[config.mk]
export PLATFORM = asap7
export DESIGN_NAME = uart_frame_tx_flat
export DESIGN_NICKNAME = d
export VERILOG_FILES = /design/src/rtl/uart_frame_tx_if.sv /design/src/rtl/uart_frame_tx.sv /design/src/flat_wrapper.sv
export SDC_FILE = /design/constraint.sdc
export NUM_CORES = 1
export LEC_CHECK = 0
export BUFFER_PORTS_ARGS = -buffer_cell BUFx4_ASAP7_75t_R
export CAP_MARGIN = 20
export CORE_UTILIZATION = 45
export CORNER = TC
export CTS_CLUSTER_SIZE = 16
export DETAILED_ROUTE_END_ITERATION = 12
export SKIP_LAST_GASP = 1
export SLEW_MARGIN = 40
export SYNTH_ARGS = -nofsm -noshare
export SYNTH_HDL_FRONTEND = slang
export SYNTH_SLANG_ARGS = --single-unit
[constraint.sdc]
# times in ps, capacitances in fF
create_clock -name clk -period 340 [get_ports clk]
set_clock_uncertainty 10 [all_clocks]
set_input_delay 0 -clock clk [delete_from_list [all_inputs] [get_ports clk]]
set_output_delay 0 -clock clk [all_outputs]
set_load 5 [all_outputs]
[src/rtl/uart_frame_tx_if.sv]
// -----------------------------------------------------------------------------
// uart_frame_tx_if
// Bundles the word-input handshake and the byte-level transmitter handshake
// used by uart_frame_tx.
//   slave  : the framer (consumes words, drives the transmitter byte port)
//   master : the environment (feeds words, models the byte transmitter)
// Signals:
//   in_data/in_valid/in_ready : 64-bit word stream into the framer FIFO
//   tx_data/tx_start          : byte and one-cycle start pulse to transmitter
//   tx_busy/tx_done           : transmitter status and byte-complete pulse
//   frame_done                : pulse after the last byte of a frame completes
//   fifo_count/seq_num        : buffered word count, next frame sequence number
// -----------------------------------------------------------------------------
interface uart_frame_tx_if #(
    parameter int FIFO_DEPTH = 4
);
    localparam int CW = $clog2(FIFO_DEPTH) + 1;

    logic [63:0]   in_data;
    logic          in_valid;
    logic          in_ready;
    logic [7:0]    tx_data;
    logic          tx_start;
    logic          tx_busy;
    logic          tx_done;
    logic          frame_done;
    logic [CW-1:0] fifo_count;
    logic [7:0]    seq_num;

    modport slave (
        input  in_data, in_valid, tx_busy, tx_done,
        output in_ready, tx_data, tx_start, frame_done, fifo_count, seq_num
    );

    modport master (
        output in_data, in_valid, tx_busy, tx_done,
        input  in_ready, tx_data, tx_start, frame_done, fifo_count, seq_num
    );
endinterface

[src/rtl/uart_frame_tx.sv]
// -----------------------------------------------------------------------------
// uart_frame_tx
// Buffers 64-bit words in a small FIFO and serialises each one as an 11-byte
// frame to a byte-level UART transmitter:
//   byte 0     : SYNC_BYTE
//   byte 1     : sequence number
//   byte 2..9  : word bytes, least significant first
//   byte 10    : XOR of bytes 1..9
// Ports:
//   clk   : system clock
//   rst_n : asynchronous active-low reset
//   bus   : uart_frame_tx_if.slave (word input + transmitter byte interface)
//
// state | meaning
// ------+-----------------------------------------------------------------
// IDLE  | waiting for a buffered word and an idle transmitter
// SEND  | present byte(byte_idx), pulse tx_start, fold byte into checksum
// WAIT  | hold tx_data until the transmitter reports tx_done
// GAP   | wait for tx_busy to drop before starting the next byte
// -----------------------------------------------------------------------------
module uart_frame_tx #(
    parameter int          FIFO_DEPTH = 4,
    parameter logic [7:0]  SYNC_BYTE  = 8'hA5
) (
    input  logic              clk,
    input  logic              rst_n,
    uart_frame_tx_if.slave    bus
);
    localparam int AW = $clog2(FIFO_DEPTH);
    localparam int CW = AW + 1;
    localparam logic [CW-1:0] DEPTH_C = CW'(FIFO_DEPTH);

    typedef enum logic [1:0] {
        S_IDLE = 2'd0,
        S_SEND = 2'd1,
        S_WAIT = 2'd2,
        S_GAP  = 2'd3
    } state_t;

    state_t          r_state;
    logic [63:0]     r_mem [FIFO_DEPTH];
    logic [AW-1:0]   r_wr_ptr;
    logic [AW-1:0]   r_rd_ptr;
    logic [CW-1:0]   r_count;
    logic            r_in_ready;

    logic [63:0]     r_frame;
    logic [3:0]      r_byte_idx;
    logic [7:0]      r_csum;
    logic [7:0]      r_tx_data;
    logic            r_tx_start;
    logic            r_frame_done;
    logic [7:0]      r_seq;

    logic            w_push;
    logic            w_pop;
    logic [CW-1:0]   w_count_nxt;
    logic [2:0]      w_word_byte;
    logic [7:0]      w_cur_byte;

    assign w_push = bus.in_valid && r_in_ready;
    assign w_pop  = (r_state == S_IDLE) && (r_count != '0) && !bus.tx_busy;

    always_comb begin
        w_count_nxt = r_count;
        if (w_push && !w_pop) begin
            w_count_nxt = r_count + 1'b1;
        end else if (!w_push && w_pop) begin
            w_count_nxt = r_count - 1'b1;
        end
    end

    always_ff @(posedge clk) begin
        if (w_push) begin
            r_mem[r_wr_ptr] <= bus.in_data;
        end
    end

    // in_ready is registered from the next count so it never depends on
    // in_valid combinationally.
    always_ff @(posedge clk or negedge rst_n) begin
        if (!rst_n) begin
            r_wr_ptr   <= '0;
            r_rd_ptr   <= '0;
            r_count    <= '0;
            r_in_ready <= 1'b1;
        end else begin
            if (w_push) begin
                r_wr_ptr <= r_wr_ptr + 1'b1;
            end
            if (w_pop) begin
                r_rd_ptr <= r_rd_ptr + 1'b1;
            end
            r_count    <= w_count_nxt;
            r_in_ready <= (w_count_nxt != DEPTH_C);
        end
    end

    // Data byte index 2..9 maps to word byte 0..7; the low three bits of
    // byte_idx minus two give that mapping directly (8 -> 6, 9 -> 7).
    assign w_word_byte = r_byte_idx[2:0] - 3'd2;

    always_comb begin
        w_cur_byte = r_frame[{w_word_byte, 3'b000} +: 8];
        if (r_byte_idx == 4'd0) begin
            w_cur_byte = SYNC_BYTE;
        end else if (r_byte_idx == 4'd1) begin
            w_cur_byte = r_seq;
        end else if (r_byte_idx == 4'd10) begin
            w_cur_byte = r_csum;
        end
    end

    always_ff @(posedge clk or negedge rst_n) begin
        if (!rst_n) begin
            r_state      <= S_IDLE;
            r_frame      <= '0;
            r_byte_idx   <= '0;
            r_csum       <= '0;
            r_tx_data    <= '0;
            r_tx_start   <= 1'b0;
            r_frame_done <= 1'b0;
            r_seq        <= '0;
        end else begin
            r_tx_start   <= 1'b0;
            r_frame_done <= 1'b0;
            case (r_state)
                S_IDLE: begin
                    if (w_pop) begin
                        r_frame    <= r_mem[r_rd_ptr];
                        r_byte_idx <= '0;
                        r_csum     <= '0;
                        r_state    <= S_SEND;
                    end
                end
                S_SEND: begin
                    r_tx_data  <= w_cur_byte;
                    r_tx_start <= 1'b1;
                    if ((r_byte_idx >= 4'd1) && (r_byte_idx <= 4'd9)) begin
                        r_csum <= r_csum ^ w_cur_byte;
                    end
                    r_state <= S_WAIT;
                end
                S_WAIT: begin
                    if (bus.tx_done) begin
                        if (r_byte_idx == 4'd10) begin
                            r_frame_done <= 1'b1;
                            r_seq        <= r_seq + 1'b1;
                            r_state      <= S_IDLE;
                        end else begin
                            r_byte_idx <= r_byte_idx + 1'b1;
                            r_state    <= S_GAP;
                        end
                    end
                end
                S_GAP: begin
                    if (!bus.tx_busy) begin
                        r_state <= S_SEND;
                    end
                end
                default: begin
                    r_state <= S_IDLE;
                end
            endcase
        end
    end

    assign bus.in_ready   = r_in_ready;
    assign bus.tx_data    = r_tx_data;
    assign bus.tx_start   = r_tx_start;
    assign bus.frame_done = r_frame_done;
    assign bus.fifo_count = r_count;
    assign bus.seq_num    = r_seq;

endmodule

[src/flat_wrapper.sv]
// flat-port wrapper written by rule: the top's interface ports become plain ports
module uart_frame_tx_flat 
#(
    parameter int          FIFO_DEPTH = 4,
    parameter logic [7:0]  SYNC_BYTE  = 8'hA5
)
  (clk, rst_n, bus_in_data, bus_in_valid, bus_tx_busy, bus_tx_done, bus_in_ready, bus_tx_data, bus_tx_start, bus_frame_done, bus_fifo_count, bus_seq_num);
  uart_frame_tx_if #(.FIFO_DEPTH(FIFO_DEPTH)) bus_i ();
  input  logic clk;
  input  logic rst_n;
  input wire logic [$bits(bus_i.in_data)-1:0] bus_in_data;
  input wire logic [$bits(bus_i.in_valid)-1:0] bus_in_valid;
  input wire logic [$bits(bus_i.tx_busy)-1:0] bus_tx_busy;
  input wire logic [$bits(bus_i.tx_done)-1:0] bus_tx_done;
  output wire logic [$bits(bus_i.in_ready)-1:0] bus_in_ready;
  output wire logic [$bits(bus_i.tx_data)-1:0] bus_tx_data;
  output wire logic [$bits(bus_i.tx_start)-1:0] bus_tx_start;
  output wire logic [$bits(bus_i.frame_done)-1:0] bus_frame_done;
  output wire logic [$bits(bus_i.fifo_count)-1:0] bus_fifo_count;
  output wire logic [$bits(bus_i.seq_num)-1:0] bus_seq_num;
  assign bus_i.in_data = bus_in_data;
  assign bus_i.in_valid = bus_in_valid;
  assign bus_i.tx_busy = bus_tx_busy;
  assign bus_i.tx_done = bus_tx_done;
  assign bus_in_ready = bus_i.in_ready;
  assign bus_tx_data = bus_i.tx_data;
  assign bus_tx_start = bus_i.tx_start;
  assign bus_frame_done = bus_i.frame_done;
  assign bus_fifo_count = bus_i.fifo_count;
  assign bus_seq_num = bus_i.seq_num;
  uart_frame_tx #(.FIFO_DEPTH(FIFO_DEPTH), .SYNC_BYTE(SYNC_BYTE)) u_core (.clk(clk), .rst_n(rst_n), .bus(bus_i));
endmodule
* Word-level counts from Yosys, hierarchy flattened *
Memory sizes are Yosys's and may differ from the RTL's. A register that Yosys moved wholly into a read port is not among the register bits.
Index checks and enable logic that the tools add are counted.

word-level totals
  register bits = 40
  bits in writable memories = 256
  bits of input ports = 69
  output and inout port bits = 22
  word-level logic and storage cells = 77
  memories = 1

cells by class
  add/subtract/negate cells = 7
  $lt $le $gt $ge = 2
  eq/ne operators = 11
  shift-type cells = 1
  mux-type cells = 23
  bitwise logic cells = 1
  reductions and logical operators = 20

memories
  name          depth  width  read ports  clocked after Yosys merged registers in  write ports  line                 RTL
  u_core.r_mem  4      64     1           1                                        1            uart_frame_tx.sv:41  logic [63:0] r_mem [FIFO_DEPTH];

operators by type and width
  operator                                                                              number
  64-bit by 7-bit indexed part select with 8-bit output                                 1
  8-bit 2-to-1 mux                                                                      5
  8-bit case mux with 2 select lines                                                    1
  4-bit 2-to-1 mux                                                                      3
  3-bit AND reduction                                                                   3
  8-bit by 1-bit adder with 8-bit output (second input constant)                        1
  2-bit 2-to-1 mux                                                                      4
  2-bit case mux with 4 select lines                                                    1
  4-bit case mux with 2 select lines                                                    1
  8-bit bitwise XOR                                                                     1
  1-bit logical AND                                                                     6
  1-bit 2-to-1 mux                                                                      6
  3-bit 2-to-1 mux                                                                      2
  2-bit inequality test (second input constant)                                         3
  2-bit by 1-bit adder with 2-bit output (second input constant)                        2
  4-bit by 1-bit adder with 4-bit output (second input constant)                        1
  2-bit equality test (second input constant)                                           2
  4-bit by 1-bit equality test with 1-bit output (second input constant)                1
  4-bit equality test (second input constant)                                           1
  4-bit by 1-bit greater-or-equal comparator with 1-bit output (second input constant)  1
  4-bit less-or-equal comparator (second input constant)                                1
  1-bit zero test                                                                       4
  4-bit zero test                                                                       1
  2-bit by 1-bit inequality test with 1-bit output (second input constant)              2
  other kinds (10)                                                                      11

* Depth between registers and ports, before layout *
Gate-level depths: netlist (run 1).

  word-level depth = 8
  depth in mapped cells = 8
  mapped depth without buffers = 6

* Least setup slack after synthesis (run 1) *
OpenSTA, ideal clock, no wires.

  path type = register -> register
  start = register u_core.r_byte_idx[1]
  end = register u_core.r_seq[7], in the netlist u_core.bus.seq_num[7]
  library setup time = 27.8 ps
  arrival time = 274.1 ps
  data required time = 302.2 ps
  path slack = 28.1 ps
  stages on the path, launching flop included = 8
  buffers on the path = 2
  period minus slack after synthesis = 311.9 ps
  cells stage by stage = DFFASRHQNx1 BUFx6f BUFx6f OR4x1 OR3x2 OR3x1 OR3x1 XNOR2x1

between the ends
  cells in the longest elaborated chain, start to end = 2

RTL lines
  element                        line                  RTL
  start, declared                uart_frame_tx.sv:48   logic [3:0] r_byte_idx;
  start signal, assigned         uart_frame_tx.sv:151  r_byte_idx <= r_byte_idx + 1'b1;
  4-bit equality test            uart_frame_tx.sv:146  if (r_byte_idx == 4'd10) begin
  3-bit AND reduction (no line)  n/a
  end signal, assigned           uart_frame_tx.sv:148  r_seq <= r_seq + 1'b1;
  end, declared                  uart_frame_tx.sv:53   logic [7:0] r_seq;

Every way passes these cells.
A chain may end at the register's enable or synchronous reset.

* Final worst setup path (run 1) *
  start = register u_core.r_state[1]
  end = register u_core.r_frame[34] (read register of u_core.r_mem)

between the ends
  cells in the longest elaborated chain, start to end = 4

RTL lines
  element                          line                                       RTL
  start, declared                  uart_frame_tx.sv:40                        state_t r_state;
  start signal, assigned           uart_frame_tx.sv:116                       r_state <= S_IDLE;
  start signal, assigned           uart_frame_tx.sv:133                       r_state <= S_SEND;
  start signal, assigned           uart_frame_tx.sv:142                       r_state <= S_WAIT;
  2-bit zero test *                uart_frame_tx.sv:62, uart_frame_tx.sv:127
  1-bit logical AND (2 in series)  uart_frame_tx.sv:62                        assign w_pop = (r_state == S_IDLE) && (r_count != '0) && !bus.tx_busy;
  2-bit AND reduction (no line) *  n/a
  end, declared                    uart_frame_tx.sv:47                        logic [63:0] r_frame;

Mark *: on every way between the ends. The rest lies on a longest branch, timed or not.

==> metrics, run 1 <==
outcome finished clean; Die Span X 25.1 um; highest clock rate 3010 MHz; RR Startpoint u_core.r_state[1]$_DFFE_PN0P_; core area 529 um^2; clock-pin slew on the worst setup and hold paths 15 ps; average cell area after synthesis 0.135 um^2; Root Buffer BUFx8; IO buf count 90; Sequential Power Share 39.1%; DR DRC count 0; P_int 4730 uW; top post-synthesis cells by area DFFHQNx1, DFFASRHQNx1, AO21x1, NOR2x1, AND2x2; Critical Path, Cell by Cell INVx4, OR3x1, AO21x2, BUFx10, BUFx4f, AO221x1, INVx1; CP peak stage delay 82 ps; Final Cycle Share 97.9%; crit-path max FO 59; Worst EP arrival 398 ps; Detail Route Antenna Nets 0; vias in the first global route 16300; CTS tree done; via density per instance 6.95; Placer Congestion 0.574; Yosys top cell by area DFFHQNx1; Comb power frac 46.9%; capture point of the worst reg-to-reg path u_core.r_frame[34]$_DFFE_PN0P_; Synth Instances 1782; Final Hold Violating Endpoints 0; Layout area overhead 23.0%; setup tns final 0 ps; Leakage 0.234 uW; htree depth 1; pin slew with the least headroom to its limit 129 ps; die area 632 um^2; sw power 2510 uW; number of distinct library cells after synthesis 36; Post-Syn Area 241 um^2; most common cell after layout, fill and taps aside BUFx2; Worst R2R Setup Slack 7 ps; CTS sink cnt 360; Clk network pwr share 14.0%; max-slew violation count 0; critical path class flop to flop; Syn. warnings 1; maximum clock insertion buffer count 3; sequential-to-total area share from yosys stat 47.4%; number of nets in the layout 2394; overall routing resource usage 10.1%; Startpoint Class flop; hold path depth 7; RSZ-0062 raised after global routing no; R2R cell count 7; drt pass-1 iters 4; die height 25.1 um; WP data required 406 ps; slowest CP cell DFFASRHQNx1; top-area cell type share of the netlist area 31.0%; commonest non-fill, non-tap cells in the layout BUFx2, AO21x1, NOR2x1, DFFHQNx1, INVx1; worst hold start bus_in_valid; largest net degree at the start of global routing 71; final setup vio count 0; DRT iter0 DRCs 390; Hold Crit Endpoint u_core.r_wr_ptr[1]$_DFFE_PN0P_; Design Area, Final 296 um^2; Via Count 17500; Max Cap Viol 0; global-route wire length before repair 8410 um; Placed Area 258 um^2; postcts setup bufs 0; sw frac 34.7%; Yosys reg bits 360; Pwr Total 7240 uW; Final min period 333 ps; Routed WL 5340 um; total global routing overflow 0; Ant. Diodes 0; maximum VDD drop 0.00652 V; Top Ports 91; Initial Utilization 45.5%; worst hold path class input pin to flop; crit path capture type flop; drt wl/cell 2.12 um; DP Wirelength 3410 um; cts bufs inserted 26; final core utilization 56.0%; Fin Hold WS 7.65 ps; Worst-Skew Late Latency 96 ps; pwr/cell area 24500 nW/um^2; Slew HR 59.8%; layout cell share with drive strength beyond 1 34.9%; Cell Rows 85
## kinds of logic after synthesis
logic type                Yosys count  share of synthesized area, %
AOI/OAI and AO/OA                 581                          24.3
and+or+nand+nor                   570                          20.8
DFF                               360                          47.4
buffers and inverters             254                          6.36
xor gates and xnor gates           16                          1.08
other                               1                        0.0182
## cells in the mapped netlist
| library cell | number |
|---|---|
| OA21x2 | 13 |
| BUFx3 | 3 |
| INVx4 | 1 |
| AO32x1 | 2 |
| DFFASRHQNx1 | 104 |
| TIEHIx1 | 1 |
| NAND2x1 | 70 |
| AOI22x1 | 2 |
| AO221x1 | 42 |
| BUFx2 | 123 |
| AO22x1 | 2 |
| AND3x1 | 48 |
| OR3x2 | 1 |
| OR2x2 | 9 |
| DFFHQNx1 | 256 |
| OR4x1 | 7 |
| XNOR2x1 | 2 |
| NOR2x1 | 281 |
| INVx1 | 122 |
| AND2x2 | 118 |
| OA211x2 | 64 |
| AO31x2 | 1 |
| AO211x2 | 1 |
| AOI211x1 | 5 |
| OR3x1 | 24 |
| AND3x2 | 1 |
| OR5x1 | 3 |
| AOI21x1 | 51 |
| BUFx6f | 4 |
| AO33x2 | 2 |
| AND4x1 | 8 |
| AO21x1 | 373 |
| AO21x2 | 1 |
| INVx3 | 1 |
| OAI21x1 | 22 |
| XNOR2x2 | 14 |
## per-layer routing
layer,vias up,wire [um],global-route usage [%]
M1,6949,-,-
M2,9689,2260,25.2
M3,752,2560,20.6
M4,87,403,1.44
M5,0,114,1.76
M6,0,0,0
M7,-,0,0
## metrics by stage
stage               cells  worst slack (ps)
floorplan            1885              28.1
global placement     2084              17.8
detailed placement   2084              14.4
CTS                  2513              10.3
global route         2513             0.827
finish               2513              7.30
## repair_timing
action / 4_1_cts / 5_1_grt
hold endpoints to repair: 374 / 0
hold buffers: 383 / 0
setup endpoints to repair: 0 / 11
## power by group through the flow
stage | Combinational (uW) | Clock [uW] | Sequential, uW
2_1_floorplan | 2800 | 0 | 2790
3_3_place_gp | 3200 | 0 | 2860
3_5_place_dp | 3220 | 0 | 2860
4_1_cts | 3400 | 1030 | 2830
5_1_grt | 3570 | 1070 | 2870
6_report | 3400 | 1020 | 2830
## cell type report
class                   instances  area, um^2
multi-input cells            1167         111
fillers                      2813         233
well taps                     170        4.96
inverters                     124        5.53
clock buffers                  45        9.54
clock inverters                 1       0.321
tie cells                     104        4.55
flip-flops and latches        360         114
repair buffers                542        45.8
## worst max path at each step
stage	from	endpoint	slack [ps]
after global routing	u_core.r_byte_idx[1]$_DFFE_PN0P_	u_core.r_csum[2]$_DFFE_PN0P_	0.8
after detailed placement	u_core.r_byte_idx[1]$_DFFE_PN0P_	u_core.r_csum[2]$_DFFE_PN0P_	14
after global placement	u_core.r_state[1]$_DFFE_PN0P_	u_core.r_frame[40]$_DFFE_PN0P_	18
after CTS	u_core.r_state[1]$_DFFE_PN0P_	u_core.r_frame[34]$_DFFE_PN0P_	10
final	u_core.r_state[1]$_DFFE_PN0P_	u_core.r_frame[34]$_DFFE_PN0P_	7
after floorplan	u_core.r_byte_idx[1]$_DFFE_PN0P_	u_core.bus.seq_num[7]$_DFFE_PN0P_	28
## flip-flops by register name, indices dropped and copies added (netlist names)
register / flops
u_core.r_mem: 256
u_core.bus.seq_num: 8
u_core.r_wr_ptr: 2
u_core.r_byte_idx: 4
u_core.bus.fifo_count: 3
u_core.bus.tx_data: 8
u_core.r_rd_ptr: 2
u_core.bus.frame_done: 1
u_core.r_state: 2
u_core.bus.tx_start: 1
u_core.r_frame: 64
u_core.bus.in_ready: 1
u_core.r_csum: 8
## critical path: cells and delay by family, from the launching register on
kind / cells / cell delay (ps)
and+or+nand+nor: 1 / 34
buffers and inverters: 4 / 103
DFF: 1 / 82
AOI/OAI and AO/OA: 2 / 67
No activity file was read; power rests on OpenSTA's default activity.
==> inputs of run 2 (changes only) <==
--- a/config.mk
+++ b/config.mk
@@ -7,6 +7,7 @@
 export LEC_CHECK = 0
 export BUFFER_PORTS_ARGS = -buffer_cell BUFx4_ASAP7_75t_R
 export CAP_MARGIN = 20
+export CORE_ASPECT_RATIO = 0.8
 export CORE_UTILIZATION = 45
 export CORNER = TC
 export CTS_CLUSTER_SIZE = 16
==> run 2 against run 1 <==
  * Largest cell class unchanged
  * Sequential share of layout area barely moved
  * Via count is 0.16% higher
  * Fmax fell by 0.65%
  * Critical endpoint is now u_core.r_csum[7]$_DFFE_PN0P_
  * Non-clock buffer count fell by 1
  * Critical path depth fell by 1
  * Worst hold slack better by 0.19 ps
  * Design area grew 0.11%
  * Die area hardly changed
  * Worst setup slack lost 2.2 ps
  * Sequential power is essentially flat
==> metrics, run 2 (synthesized netlist as in run 1, its figures left out) <==
outcome finished clean; Initial Utilization 45.5% (about the same); Worst EP arrival 402 ps (+4 ps); Ant. Diodes 0 (unchanged); R2R cell count 6 (-1); maximum clock insertion buffer count 3 (unchanged); Die Span X 27.9 um (+11%); DP Wirelength 3370 um (-1.2%); highest routed layer M5; setup tns final 0 ps (unchanged); Clk network pwr share 14.1% (about the same); clock-pin slew on the worst setup and hold paths 14 ps (about the same); Detail Route Antenna Nets 0 (unchanged); pin slew with the least headroom to its limit 140 ps (+11.6 ps); pwr/cell area 24400 nW/um^2 (-0.15%); DRT iter0 DRCs 363 (-6.9%); Sequential Power Share 39.1% (about the same); Design Area, Final 297 um^2 (+0.11%); vias in the first global route 16200 (-0.65%); layout cell share with drive strength beyond 1 34.8% (-0.043 points); Root Buffer BUFx8; max-slew violation count 0 (unchanged); WP data required 407 ps (+2 ps); worst hold path class input pin to flop; htree depth 1 (unchanged); commonest non-fill, non-tap cells in the layout BUFx2, AO21x1, NOR2x1, DFFHQNx1, INVx1; sw frac 34.7% (about the same); crit path capture type flop; postcts setup bufs 0 (unchanged); RSZ-0062 raised after global routing no; Max Cap Viol 0 (unchanged); routed wl M3 2490 um (-2.6%); final setup vio count 0 (unchanged); total global routing overflow 0 (unchanged); Top Ports 91 (unchanged); Cell Rows 76 (-11%); M4 WL 394 um (-2.2%); die area 632 um^2 (about the same); core area 530 um^2 (about the same); M2 wire length 2340 um (+3.4%); die height 22.7 um (-9.7%); most common cell after layout, fill and taps aside BUFx2; CTS tree done; Layout area overhead 23.1%; sw power 2510 uW (-0.11%); Via Count 17500 (+0.16%); Final Hold Violating Endpoints 0 (unchanged); Final Cycle Share 98.5% (+0.64 points); overall routing resource usage 10.2% (+0.096 points); via density per instance 6.91 (-0.67%); max reg flops 256 (unchanged); CTS sink cnt 360 (unchanged); IO buf count 90 (unchanged); Comb power frac 46.8% (about the same); final core utilization 56.0% (about the same); Placed Area 258 um^2 (about the same); top flop regs u_core.r_mem (256), u_core.r_frame (64); maximum VDD drop 0.00753 V (+15%); Hold Buf Count CTS 390 (+1.8%); Slew HR 56.2% (-3.6 points); Top reg by flops u_core.r_mem; P_int 4730 uW (about the same); Routed WL 5330 um (about the same); DR DRC count 0 (unchanged); global-route wire length before repair 8330 um (-1.0%); cts bufs inserted 26 (unchanged); Final min period 335 ps (+2.16 ps); drt wl/cell 2.10 um (-0.88%); crit-path max FO 60 (+1.7%); drt pass-1 iters 4 (unchanged); setup ws final 5.14 ps (-2.16 ps); Startpoint Class flop; highest clock rate 2990 MHz (-0.65%); hold path depth 7 (unchanged); pre-CTS WS 21.8 ps (+7.36 ps); critical path class flop to flop; number of nets in the layout 2393 (-0.042%); Worst-Skew Late Latency 97 ps (about the same); Leakage 0.233 uW (-0.41%); largest net degree at the start of global routing 106 (+49%); Placer Congestion 0.559 (-2.6%)
==> run 2: cell count changes in the layout (fill, tap and decap cells not counted), moves of 2 or more <==
cell / before / now
BUFx10: 2 / 6
BUFx24: 3 / 1
BUFx2: 400 / 408
BUFx6f: 22 / 24
BUFx3: 41 / 30
==> run 2: power by group through the flow <==
stage	logic, uW	clock network (uW)	registers (uW)
after floorplan	2800	0	2790
after global placement	3170	0	2860
after detailed placement	3190	0	2870
after CTS	3390	1030	2830
after global routing	3560	1070	2870
final	3390	1020	2830
==> run 2: layout make-up <==
class	count	area, um^2
Clock buffer	46	9.61
Clock inverter	1	0.321
Fill cell	2852	233
Inverter	124	5.53
Multi-Input combinational cell	1167	111
Sequential cell	360	114
Tap cell	191	5.57
Tie cell	104	4.55
Timing Repair Buffer	541	45.5
==> run 2: routing by layer <==
metal,track usage (%),vias to the layer above
M1,-,6947
M2,26.3,9676
M3,20.3,786
M4,1.68,96
M5,1.41,0
M6,0,0
M7,0,-
==> run 2: final timing paths <==
| path | slack, ps | from | to |
|---|---|---|---|
| min in group asynchronous | 9 | rst_n | u_core.r_frame[42]$_DFFE_PN0P_ |
| max | 5 | u_core.r_byte_idx[0]$_DFFE_PN0P_ | u_core.r_csum[7]$_DFFE_PN0P_ |
| max in group asynchronous | 238 | rst_n | u_core.bus.in_ready$_DFF_PN1_ |
| min reg2reg | 48 | u_core.r_frame[35]$_DFFE_PN0P_ | u_core.r_frame[35]$_DFFE_PN0P_ |
| max reg2reg | 5 | u_core.r_byte_idx[0]$_DFFE_PN0P_ | u_core.r_csum[7]$_DFFE_PN0P_ |
| min | 8 | bus_in_valid | u_core.r_wr_ptr[1]$_DFFE_PN0P_ |
==> run 2: worst max-delay path: stages (launching register included) <==
cell	delay [ps]
DFFASRHQNx1	71
BUFx6f	46
OA211x2	62
OR4x1	43
AND4x1	21
XNOR2x2	28
AND2x2	19
==> run 2: per-stage QoR <==
step                      power (uW)  std cells  hold slack, ps
after CTS                       7250       2534            1.70
after global routing            7500       2534            5.44
after floorplan                 5600       1885           -36.7
after global placement          6040       2097            25.3
after detailed placement        6060       2097            25.5
final                           7240       2534            7.84
